[src/rtl/encoder_4x2_pend.sv]
// Registered lowest-index-first priority encoder with a sticky pending-request set.
// One pending index is presented at a time under valid/ready and retired on acceptance.
module encoder_4x2_pend #(
    parameter int N = 4,
    parameter int W = 2
) (
    input  logic         clk,
    input  logic         rst,
    input  logic         en,
    input  logic [N-1:0] req,
    input  logic         ready,
    output logic [W-1:0] code,
    output logic         valid,
    output logic [N-1:0] pend
);

    typedef enum logic {
        IDLE    = 1'b0,
        PRESENT = 1'b1
    } state_t;

    state_t         r_state;
    state_t         w_state_next;
    logic [W-1:0]   r_code;
    logic [W-1:0]   w_code_next;
    logic           r_valid;
    logic           w_valid_next;
    logic [N-1:0]   r_pend;
    logic [N-1:0]   w_pend_next;
    logic [N-1:0]   w_clr;
    logic [N-1:0]   w_set;
    logic           w_acc;

    // Lowest set index; scanning downward lets the smallest index overwrite last.
    function automatic logic [W-1:0] pe(input logic [N-1:0] x);
        logic [W-1:0] idx;
        idx = '0;
        for (int i = N - 1; i >= 0; i--) begin
            if (x[i]) begin
                idx = W'(i);
            end
        end
        return idx;
    endfunction

    assign w_acc = r_valid & ready;

    generate
        for (genvar gi = 0; gi < N; gi++) begin : g_bits
            assign w_clr[gi] = w_acc && (r_code == W'(gi));
            assign w_set[gi] = en && req[gi];
        end
    endgenerate

    // Set is ORed after the clear so a retiring bit that is still requested re-pends.
    assign w_pend_next = (r_pend & ~w_clr) | w_set;

    always_comb begin
        w_state_next = r_state;
        w_code_next  = r_code;
        w_valid_next = r_valid;
        case (r_state)
            IDLE: begin
                if (r_pend != '0) begin
                    w_code_next  = pe(r_pend);
                    w_valid_next = 1'b1;
                    w_state_next = PRESENT;
                end
            end
            PRESENT: begin
                if (w_acc) begin
                    if (w_pend_next != '0) begin
                        w_code_next = pe(w_pend_next);
                    end else begin
                        w_valid_next = 1'b0;
                        w_state_next = IDLE;
                    end
                end
            end
            default: begin
                w_state_next = IDLE;
                w_valid_next = 1'b0;
            end
        endcase
    end

    always_ff @(posedge clk or posedge rst) begin
        if (rst) begin
            r_state <= IDLE;
            r_code  <= '0;
            r_valid <= 1'b0;
            r_pend  <= '0;
        end else begin
            r_state <= w_state_next;
            r_code  <= w_code_next;
            r_valid <= w_valid_next;
            r_pend  <= w_pend_next;
        end
    end

    assign code  = r_code;
    assign valid = r_valid;
    assign pend  = r_pend;

endmodule
[config.mk]
export PLATFORM = ihp-sg13g2
export DESIGN_NAME = encoder_4x2_pend
export DESIGN_NICKNAME = d
export VERILOG_FILES = /design/src/rtl/encoder_4x2_pend.sv
export SDC_FILE = /design/constraint.sdc
export NUM_CORES = 1
export LEC_CHECK = 0
export BUFFER_PORTS_ARGS = -buffer_cell sg13g2_buf_1
export CORE_AREA = 17 17 80 83
export DETAILED_ROUTE_END_ITERATION = 10
export DIE_AREA = 0 0 97 100
export PLACE_DENSITY = 0.41
export SYNTH_ARGS = -nofsm -noshare
export SYNTH_HDL_FRONTEND = slang
export SYNTH_SLANG_ARGS = --single-unit
export TNS_END_PERCENT = 50
[constraint.sdc]
create_clock -name clk -period 1.2 [get_ports clk]
set_input_delay 0.18 -clock clk [delete_from_list [all_inputs] [get_ports clk]]
set_output_delay 0.18 -clock clk [all_outputs]
set_load 0.005 [all_outputs]
# ---- After elaboration in Yosys (flattened, before gate mapping)
# Cells that the tools add are included.
dict set report totals {
  reg_bits 8
  input_bits 8
  out_inout_bits 7
  wordCells 49
}
dict set report classes {
  eq_ne 7
  muxes 20
  bitwise 5
  reduce_logical 13
}
# op count
set ops {}
lappend ops {{2-to-1 mux 2 bit} 11}
lappend ops {{logical AND 1 bit} 8}
lappend ops {{nonzero test 4 bit} 2}
lappend ops {{2-to-1 mux 1 bit} 6}
lappend ops {{AND reduction 3 bit} 2}
lappend ops {{AND 4 bit} 1}
lappend ops {{== test 2 bit, second input constant} 2}
lappend ops {{!= test 2 x 1 -> 1 bit, second input constant} 2}
lappend ops {{!= test 2 bit, second input constant} 2}
lappend ops {{NOT 4 bit} 1}
lappend ops {{bitwise OR 4 bit} 1}
lappend ops {{case mux 1 bit (2 select lines)} 2}
lappend ops {{case mux 2 bit (2 select lines)} 1}
lappend ops {{== test 2 x 1 -> 1 bit, second input constant} 1}
lappend ops {{zero test 2 bit} 1}
lappend ops {{AND 1 bit} 1}
lappend ops {{NOT 1 bit} 1}

# ---- Longest topological paths before layout
# Gate-level depths: netlist of run 1.
dict set report logic_depth {
  depth_word 12
  mapped_depth 6
}

# ---- Least setup slack after synthesis of run 1
# No wires, ideal clock.
dict set report synth_path {
  kind {register to register}
  from {register r_code[0], in the netlist code[0]}
  to {register r_code[1], in the netlist code[1]}
  setup_time_ns 0.118
  arrival_ns 0.989
  setup_slack_ns 0.093
  path_stages_with_launch 7
  synth_period_minus_slack_ns 1.107
  cell_sequence {dfrbpq_1 > nand4_1 > a21o_1 > nand3b_1 > nor3_2 > o21ai_1 > mux2_1}
}
dict set report synth_between {
  elab_chain_cells 12
  elab_cells_between_ends 21
  cone_classes {4 x eq/ne; 7 x mux; 3 x bitwise; 7 x reduce/logical}
}
# item line
set synth_lines {}
lappend synth_lines {{start, declared} 24} ;# logic [W-1:0] r_code;
lappend synth_lines {{start signal, assigned} 95} ;# r_code <= w_code_next;
lappend synth_lines {{== test 2 bit *} 50} ;# assign w_clr[gi] = w_acc && (r_code == W'(gi));
lappend synth_lines {{logical AND 1 bit *} 50}
lappend synth_lines {{NOT 4 bit *} 56} ;# assign w_pend_next = (r_pend & ~w_clr) | w_set;
lappend synth_lines {{AND 4 bit *} 56}
lappend synth_lines {{bitwise OR 4 bit *} 56}
lappend synth_lines {{net w_pend_next[3]} 29} ;# logic [N-1:0] w_pend_next;
lappend synth_lines {{2-to-1 mux 2 bit (4 in a row)} 39} ;# if (x[i]) begin
lappend synth_lines {{2-to-1 mux 2 bit} 72} ;# if (w_pend_next != '0) begin
lappend synth_lines {{2-to-1 mux 2 bit} 71} ;# if (w_acc) begin
lappend synth_lines {{case mux 2 bit (2 select lines)} 62} ;# case (r_state)
# Mark *: on every way through the listed nets, which the timed path passes. The rest lies on a longest branch. The select of a mux whose other input is x is not followed.
# A chain may end at the register's enable or synchronous reset.

# ---- Worst setup path after layout of run 1
dict set report layout_path {
  from {register r_code[1], in the netlist code[1]}
  to {register r_code[0], in the netlist code[0]}
}
dict set report layout_between {
  elab_chain_cells 12
  elab_cells_between_ends 21
  cone_classes {4 x eq/ne; 7 x mux; 3 x bitwise; 7 x reduce/logical}
}
# item line
set layout_lines {}
lappend layout_lines {{== test 2 bit} 50}
lappend layout_lines {{logical AND 1 bit} 50}
lappend layout_lines {{NOT 4 bit *} 56}
lappend layout_lines {{AND 4 bit *} 56}
lappend layout_lines {{bitwise OR 4 bit *} 56}
lappend layout_lines {{2-to-1 mux 2 bit (4 in a row)} 39}
lappend layout_lines {{2-to-1 mux 2 bit} 72}
lappend layout_lines {{2-to-1 mux 2 bit} 71}
lappend layout_lines {{case mux 2 bit (2 select lines)} 62}
# Mark *: on every way between the ends. The rest lies on a longest branch, timed or not. The select of a mux whose other input is x is not followed.

==> out/metrics.cfg, run 1 <==
[run]
drv_cap=0

[floorplan]
core_sq_um=3770
fp.dieH_um=100
die_area_sq_um=9700
nWellTaps=0
placementRows=16
initial_core_util=0.210
ios=15
fp.dieW_um=97

[grt]
grt_pass1_wl_um=2790
grt_start_max_net_pins=9
grt-ovfl-total=0
grt_pass1_vias=468
antenna_found_initial=0
grtUsageTotal=0.0279

[pwr]
swShare=0.259
power_frac_comb=0.349
intPower_uw=705
vdd_drop_max_uv=2740
p_per_area_nw_per_um2=893
power.leakage_uw=0.171
clockPowerShare=0.111
sequentialPowerShare=0.540
p_total_uw=952
switching_power_uw=247

[cts]
path_clk_slew_ns=0.05
cts_root_buffer=buf_2
clock_path_buffers=2
cts_tree=built
cts_max_level=1
hold_buffers=0
cts_buffers=3
clkSinkCount=8
clk_latency_ns=0.15

[timing]
max_freq_mhz=871
tightest_slew_ns=0.228
fin_crit_ns=1.15
rsz0062_at_grt=yes
setup_tns_ns=0
drv_fanout=0
finalSetupViolations=0
fin_skew_ns=0.00247
fin_ws_ns=0.0519
max_slew_margin=0.909
whs_ns=0.225
maxSlewViolCount=0
period_share=0.957
hold_violations=0

[yosys]
ys_warn_count=1
synthCells=50
synth-seq-cells=8
ys_top_cells_by_area=dfrbpq_1, o21ai_1, nand2_1
synth_top_area_frac=0.495
ys_types=18
synth_nets=58
avgSynthCellArea_sq_um=15.8
yosysTopAreaCell=dfrbpq_1
syn-cell-area_sq_um=791
seq_area_frac_synth=0.495

[hold_path]
min_path_type=input pin to register

[placed_design]
post_dp_cell_area_sq_um=965
gp_congestion=0.476
portBuffers=14
place_ws_ns=-0.0388

[detailed_routing]
drt_first_pass_iters=2
post_drt_wl_per_cell_um=21.1
first_iter_violations=23
vias=440
routed_wl_um=1710
ant_nets=0
drc=0
viasPerCell=5.43

[outcome]
status=finished clean

[cells_and_area]
layout_common_cells=buf_1, o21ai_1, nand2_1
stdcell_area_sq_um=1070
area_delta_synth_final_pct=34.9
drive_gt1_frac=0.136
layout_commonest_cell=buf_1
layout.nets=91
antenna_cells=0

[setup_path]
cp.arrival_ns=1.19
cp-start-kind=register
required_ns=1.24
path_class=register to register
crit_path_max_fanout=4
endpoint_kind=register

[worst max-delay path, stage by stage, from the launching register on]
cell and delay (ns):
dfrbpq_2 0.21, buf_8 0.08, or2_1 0.10, o21ai_1 0.14, buf_1 0.11, nand3_1 0.09, buf_1 0.09, o21ai_1 0.11
mux2_1 0.11
[cells in the mapped netlist, drive strengths merged]
master	count
nand4	1
a21o	2
or2	1
o21ai	8
nand3	3
nand2	8
and3	1
nand3b	1
a22oi	1
dfrbpq	8
nor2	2
nor2b	2
inv	2
nand2b	5
and2	1
nor3	2
mux2	2
[area by class of cell]
| cell class | instances | area (sq um) |
|---|---|---|
| Fill cell | 269 | 2710 |
| Clock buffer | 3 | 27.2 |
| Inverter | 2 | 10.9 |
| Timing Repair Buffer | 28 | 236 |
| Multi-Input combinational cell | 40 | 396 |
| Sequential cell | 8 | 397 |
[cell families (layout without fill, tap and decap cells)]
logic type | after synthesis | in the layout | share of synthesized area
compound gates | 11 | 11 | 0.138
simple gates | 27 | 27 | 0.307
flops | 8 | 8 | 0.495
mux | 2 | 2 | 0.0459
buf+inv | 2 | 33 | 0.0138
[flip-flops by register name, summed over array words and instances (netlist names)]
register / flops
code: 2
pend: 4
r_state: 1
valid: 1
[stage by stage]
stage | std cells | util
after floorplan | 50 | -
after global placement | 74 | 0.256
after detailed placement | 74 | 0.256
after CTS | 77 | 0.263
after global routing | 81 | 0.283
final | 81 | 0.283
[final timing paths]
path	end	slack, ns	start	cells after the start
min reg2reg	r_state	0.37	r_state	1
min	pend[2]	0.23	req[2]	3
max in group asynchronous	code[1]	0.77	rst	2
max	code[0]	0.05	code[1]	8
min in group asynchronous	valid	0.41	rst	2
max reg2reg	code[0]	0.05	code[1]	8
[what timing repair did]
action,in CTS,in global routing
setup endpoints to repair,0,4
setup buffers,0,4
gates resized for setup,0,9
[layer usage]
metal / vias up / global-route usage / wire length [um]
Metal1: 246 / - / -
Metal2: 192 / 0.0655 / 832
Metal3: 2 / 0.0482 / 871
Metal4: 0 / 0 / 10
Metal5: - / 0 / 0
[power groups by stage]
stage | combinational [uW] | sequential, uW | clock (uW)
2_1_floorplan | 136 | 510 | 0
3_5_place_dp | 271 | 507 | 0
5_1_grt | 372 | 523 | 128
6_report | 333 | 514 | 106
3_3_place_gp | 280 | 506 | 0
4_1_cts | 272 | 502 | 111
(Power assumes the default switching activity.)
==> run 2, diff against run 1 <==
--- a/config.mk
+++ b/config.mk
@@ -5,11 +5,12 @@
 export SDC_FILE = /design/constraint.sdc
 export NUM_CORES = 1
 export LEC_CHECK = 0
+export ABC_AREA = 1
 export BUFFER_PORTS_ARGS = -buffer_cell sg13g2_buf_1
 export CORE_AREA = 17 17 80 83
 export DETAILED_ROUTE_END_ITERATION = 10
 export DIE_AREA = 0 0 97 100
-export PLACE_DENSITY = 0.41
+export PLACE_DENSITY = 0.44
 export SYNTH_ARGS = -nofsm -noshare
 export SYNTH_HDL_FRONTEND = slang
 export SYNTH_SLANG_ARGS = --single-unit
==> run 2 against run 1 <==
Count of clock-buffer cells in the layout unchanged; synthesized cell count up 28%; largest power group unchanged; power down 3.3%; global-route usage up 0.089 points; cell count up 1.2%; flip-flop and latch count unchanged; critical path type unchanged; combinational power down 9.9%; via count down 1.1%.
==> out/metrics.cfg, run 2 <==
[detailed_routing]
drt_first_pass_iters=4  ; was 2
routed_wl_um=1720  ; was 1710 um
first_iter_violations=16  ; was 23
ant_nets=0  ; unchanged
drc=0  ; unchanged
viasPerCell=5.30  ; was 5.43
vias=435  ; was 440
post_drt_wl_per_cell_um=21.0  ; was 21.1 um

[timing]
rsz0062_at_grt=no  ; was yes
hold_violations=0  ; unchanged
max_slew_margin=0.909  ; about the same
setup_tns_ns=0  ; unchanged
finalSetupViolations=0  ; unchanged
drv_fanout=0  ; unchanged
period_share=0.861  ; was 0.957
fin_crit_ns=1.03  ; was 1.15 ns
tightest_slew_ns=0.229  ; was 0.228 ns
maxSlewViolCount=0  ; unchanged
fin_skew_ns=0.00512  ; was 0.00247 ns
max_freq_mhz=968  ; was 871 MHz

[floorplan]
placementRows=16  ; unchanged
initial_core_util=0.238  ; was 0.210
fp.dieW_um=97  ; unchanged
die_area_sq_um=9700  ; unchanged
fp.dieH_um=100  ; unchanged
core_sq_um=3770  ; unchanged
nWellTaps=0  ; unchanged
ios=15  ; unchanged

[yosys]
yosysMostFrequentCell=nand2_1
ys_warn_count=1  ; unchanged
syn-cell-area_sq_um=900  ; was 791 sq um
synth_top_flop_cell=dfrbpq_1  ; unchanged
ys_top_cells_by_area=dfrbpq_1, nand2_1, nand2_2  ; was dfrbpq_1, o21ai_1, nand2_1
seq_area_frac_synth=0.435  ; was 0.495
synth_top_area_frac=0.435  ; was 0.495
ys_types=16  ; was 18
synth-seq-cells=8  ; unchanged
synthTopCellsByCount=nand2_1, dfrbpq_1, inv_1, nand2_2, nor2b_2  ; was dfrbpq_1, nand2_1, o21ai_1, nand2b_1, nand3_1
synthCells=64  ; was 50
yosysTopAreaCell=dfrbpq_1  ; unchanged
synth_nets=72  ; was 58
avgSynthCellArea_sq_um=14.1  ; was 15.8 sq um

[pwr]
clockPowerShare=0.116  ; was 0.111
vdd_drop_max_uv=3000  ; was 2740 uV
switching_power_uw=274  ; was 247 uW
p_per_area_nw_per_um2=889  ; was 893 nW/um^2
power.leakage_uw=0.172  ; was 0.171 uW
swShare=0.297  ; was 0.259
intPower_uw=647  ; was 705 uW
power_frac_comb=0.326  ; was 0.349
sequentialPowerShare=0.558  ; was 0.540

[cells_and_area]
largest_reg_flops=4  ; unchanged
layout_common_cells=nand2_1, buf_1, dfrbpq_1  ; was buf_1, o21ai_1, nand2_1
antenna_cells=0  ; unchanged
final-seq-area_sq_um=392  ; was 397 sq um
stdcell_area_sq_um=1040  ; was 1070 sq um
multi_input_area_sq_um=448  ; was 396 sq um
drive_gt1_frac=0.244  ; was 0.136
layout.nets=92  ; was 91
area_delta_synth_final_pct=15.1  ; was 34.9%
layout_commonest_cell=nand2_1  ; was buf_1
n_fill_cell=280  ; was 269

[setup_path]
worst_r2r_endpoint=valid  ; was code[0]
cp.arrival_ns=1.06  ; was 1.19 ns
required_ns=1.23  ; was 1.24 ns
worst-r2r-cell-count=7  ; was 8
r2r-start=code[1]  ; unchanged
crit_path_max_fanout=5  ; was 4
endpoint_kind=register  ; unchanged
reg2reg_slack_ns=0.17  ; was 0.05 ns
cp-start-kind=register  ; unchanged
path_class=register to register  ; unchanged

[hold_path]
min_from=req[2]  ; unchanged
holdPathStages=3  ; unchanged
min_path_type=input pin to register  ; unchanged
hold_end=pend[2]  ; unchanged

[cts]
path_clk_slew_ns=0.05  ; about the same
clk_latency_ns=0.15  ; about the same
cts_tree=built  ; unchanged
cts_setup_buffers=0  ; unchanged
cts.repair.resized=0  ; unchanged
clock_path_buffers=2  ; unchanged
hold_buffers=0  ; unchanged
cts_root_buffer=buf_2  ; unchanged
cts_buffers=3  ; unchanged
clkSinkCount=8  ; unchanged
cts_max_level=1  ; unchanged

[grt]
grt_pass1_vias=456  ; was 468
grt_start_max_net_pins=9  ; unchanged
antenna_found_initial=0  ; unchanged
grtUsageTotal=0.0287  ; was 0.0279
grt_pass1_wl_um=2820  ; was 2790 um
grt-ovfl-total=0  ; unchanged

[outcome]
status=finished clean  ; unchanged

[placed_design]
post_dp_cell_area_sq_um=1010  ; was 965 sq um
gp_congestion=0.479  ; was 0.476
portBuffers=14  ; unchanged
dp_hpwl_um=1420

[run]
drv_cap=0  ; unchanged

run 2: changes by cell type after synthesis, moves of 4 or more:
cell,delta
inv_1,+5
nand2_1,+10
nand2_2,+7
nor2b_2,+4
o21ai_1,-5
run 2: final cells by class:
type	count	area share
Sequential cell	8	0.378
Inverter	9	0.0578
Clock buffer	3	0.0263
Multi-Input combinational cell	47	0.433
Timing Repair Buffer	15	0.105
run 2: how the worst max path moves through the flow:
stage / startpoint / end
2_1_floorplan: valid / code[1]
4_1_cts: code[1] / code[1]
5_1_grt: code[1] / valid
3_3_place_gp: ready / code[1]
3_5_place_dp: ready / code[1]
6_report: code[1] / valid
run 2: worst max-delay path, cell delays in order, from the launching register on:
cell and delay, ns:
dfrbpq_1 0.24, inv_1 0.06, nor3_1 0.13, o21ai_1 0.14
nor2_2 0.11, nand4_1 0.12, nand2_1 0.06, o21ai_1 0.05
run 2: layer usage:
layer / track usage / vias to the layer above / routed length (um)
Metal3: 0.0509 / 2 / 833
Metal5: 0 / - / 0
Metal2: 0.0661 / 188 / 885
Metal4: 0 / 0 / 2
Metal1: - / 245 / -
run 2: power groups by stage:
stage          Clock [uW]  Combinational, uW  Sequential (uW)
2_1_floorplan           0                208              513
3_3_place_gp            0                309              518
3_5_place_dp            0                304              520
4_1_cts               112                306              515
5_1_grt               123                342              525
6_report              107                300              514
run 2: cell families (layout without fill, tap and decap cells):
group,after synthesis,in the layout,synth area share
flip-flops,8,8,0.435
AND/OR/NAND/NOR,44,44,0.468
buffers and inverters,9,27,0.0665
AO/OA/AOI/OAI,3,3,0.0302
run 2: per-stage QoR:
stage	hold WS, ns	power [uW]	util	instances	worst slack, ns
2_1_floorplan	0.296	721	-	64	0.302
3_3_place_gp	0.310	827	0.267	79	0.140
3_5_place_dp	0.309	824	0.267	79	0.127
4_1_cts	0.233	933	0.275	82	0.169
5_1_grt	0.230	990	0.275	82	0.0530
6_report	0.237	921	0.275	82	0.167
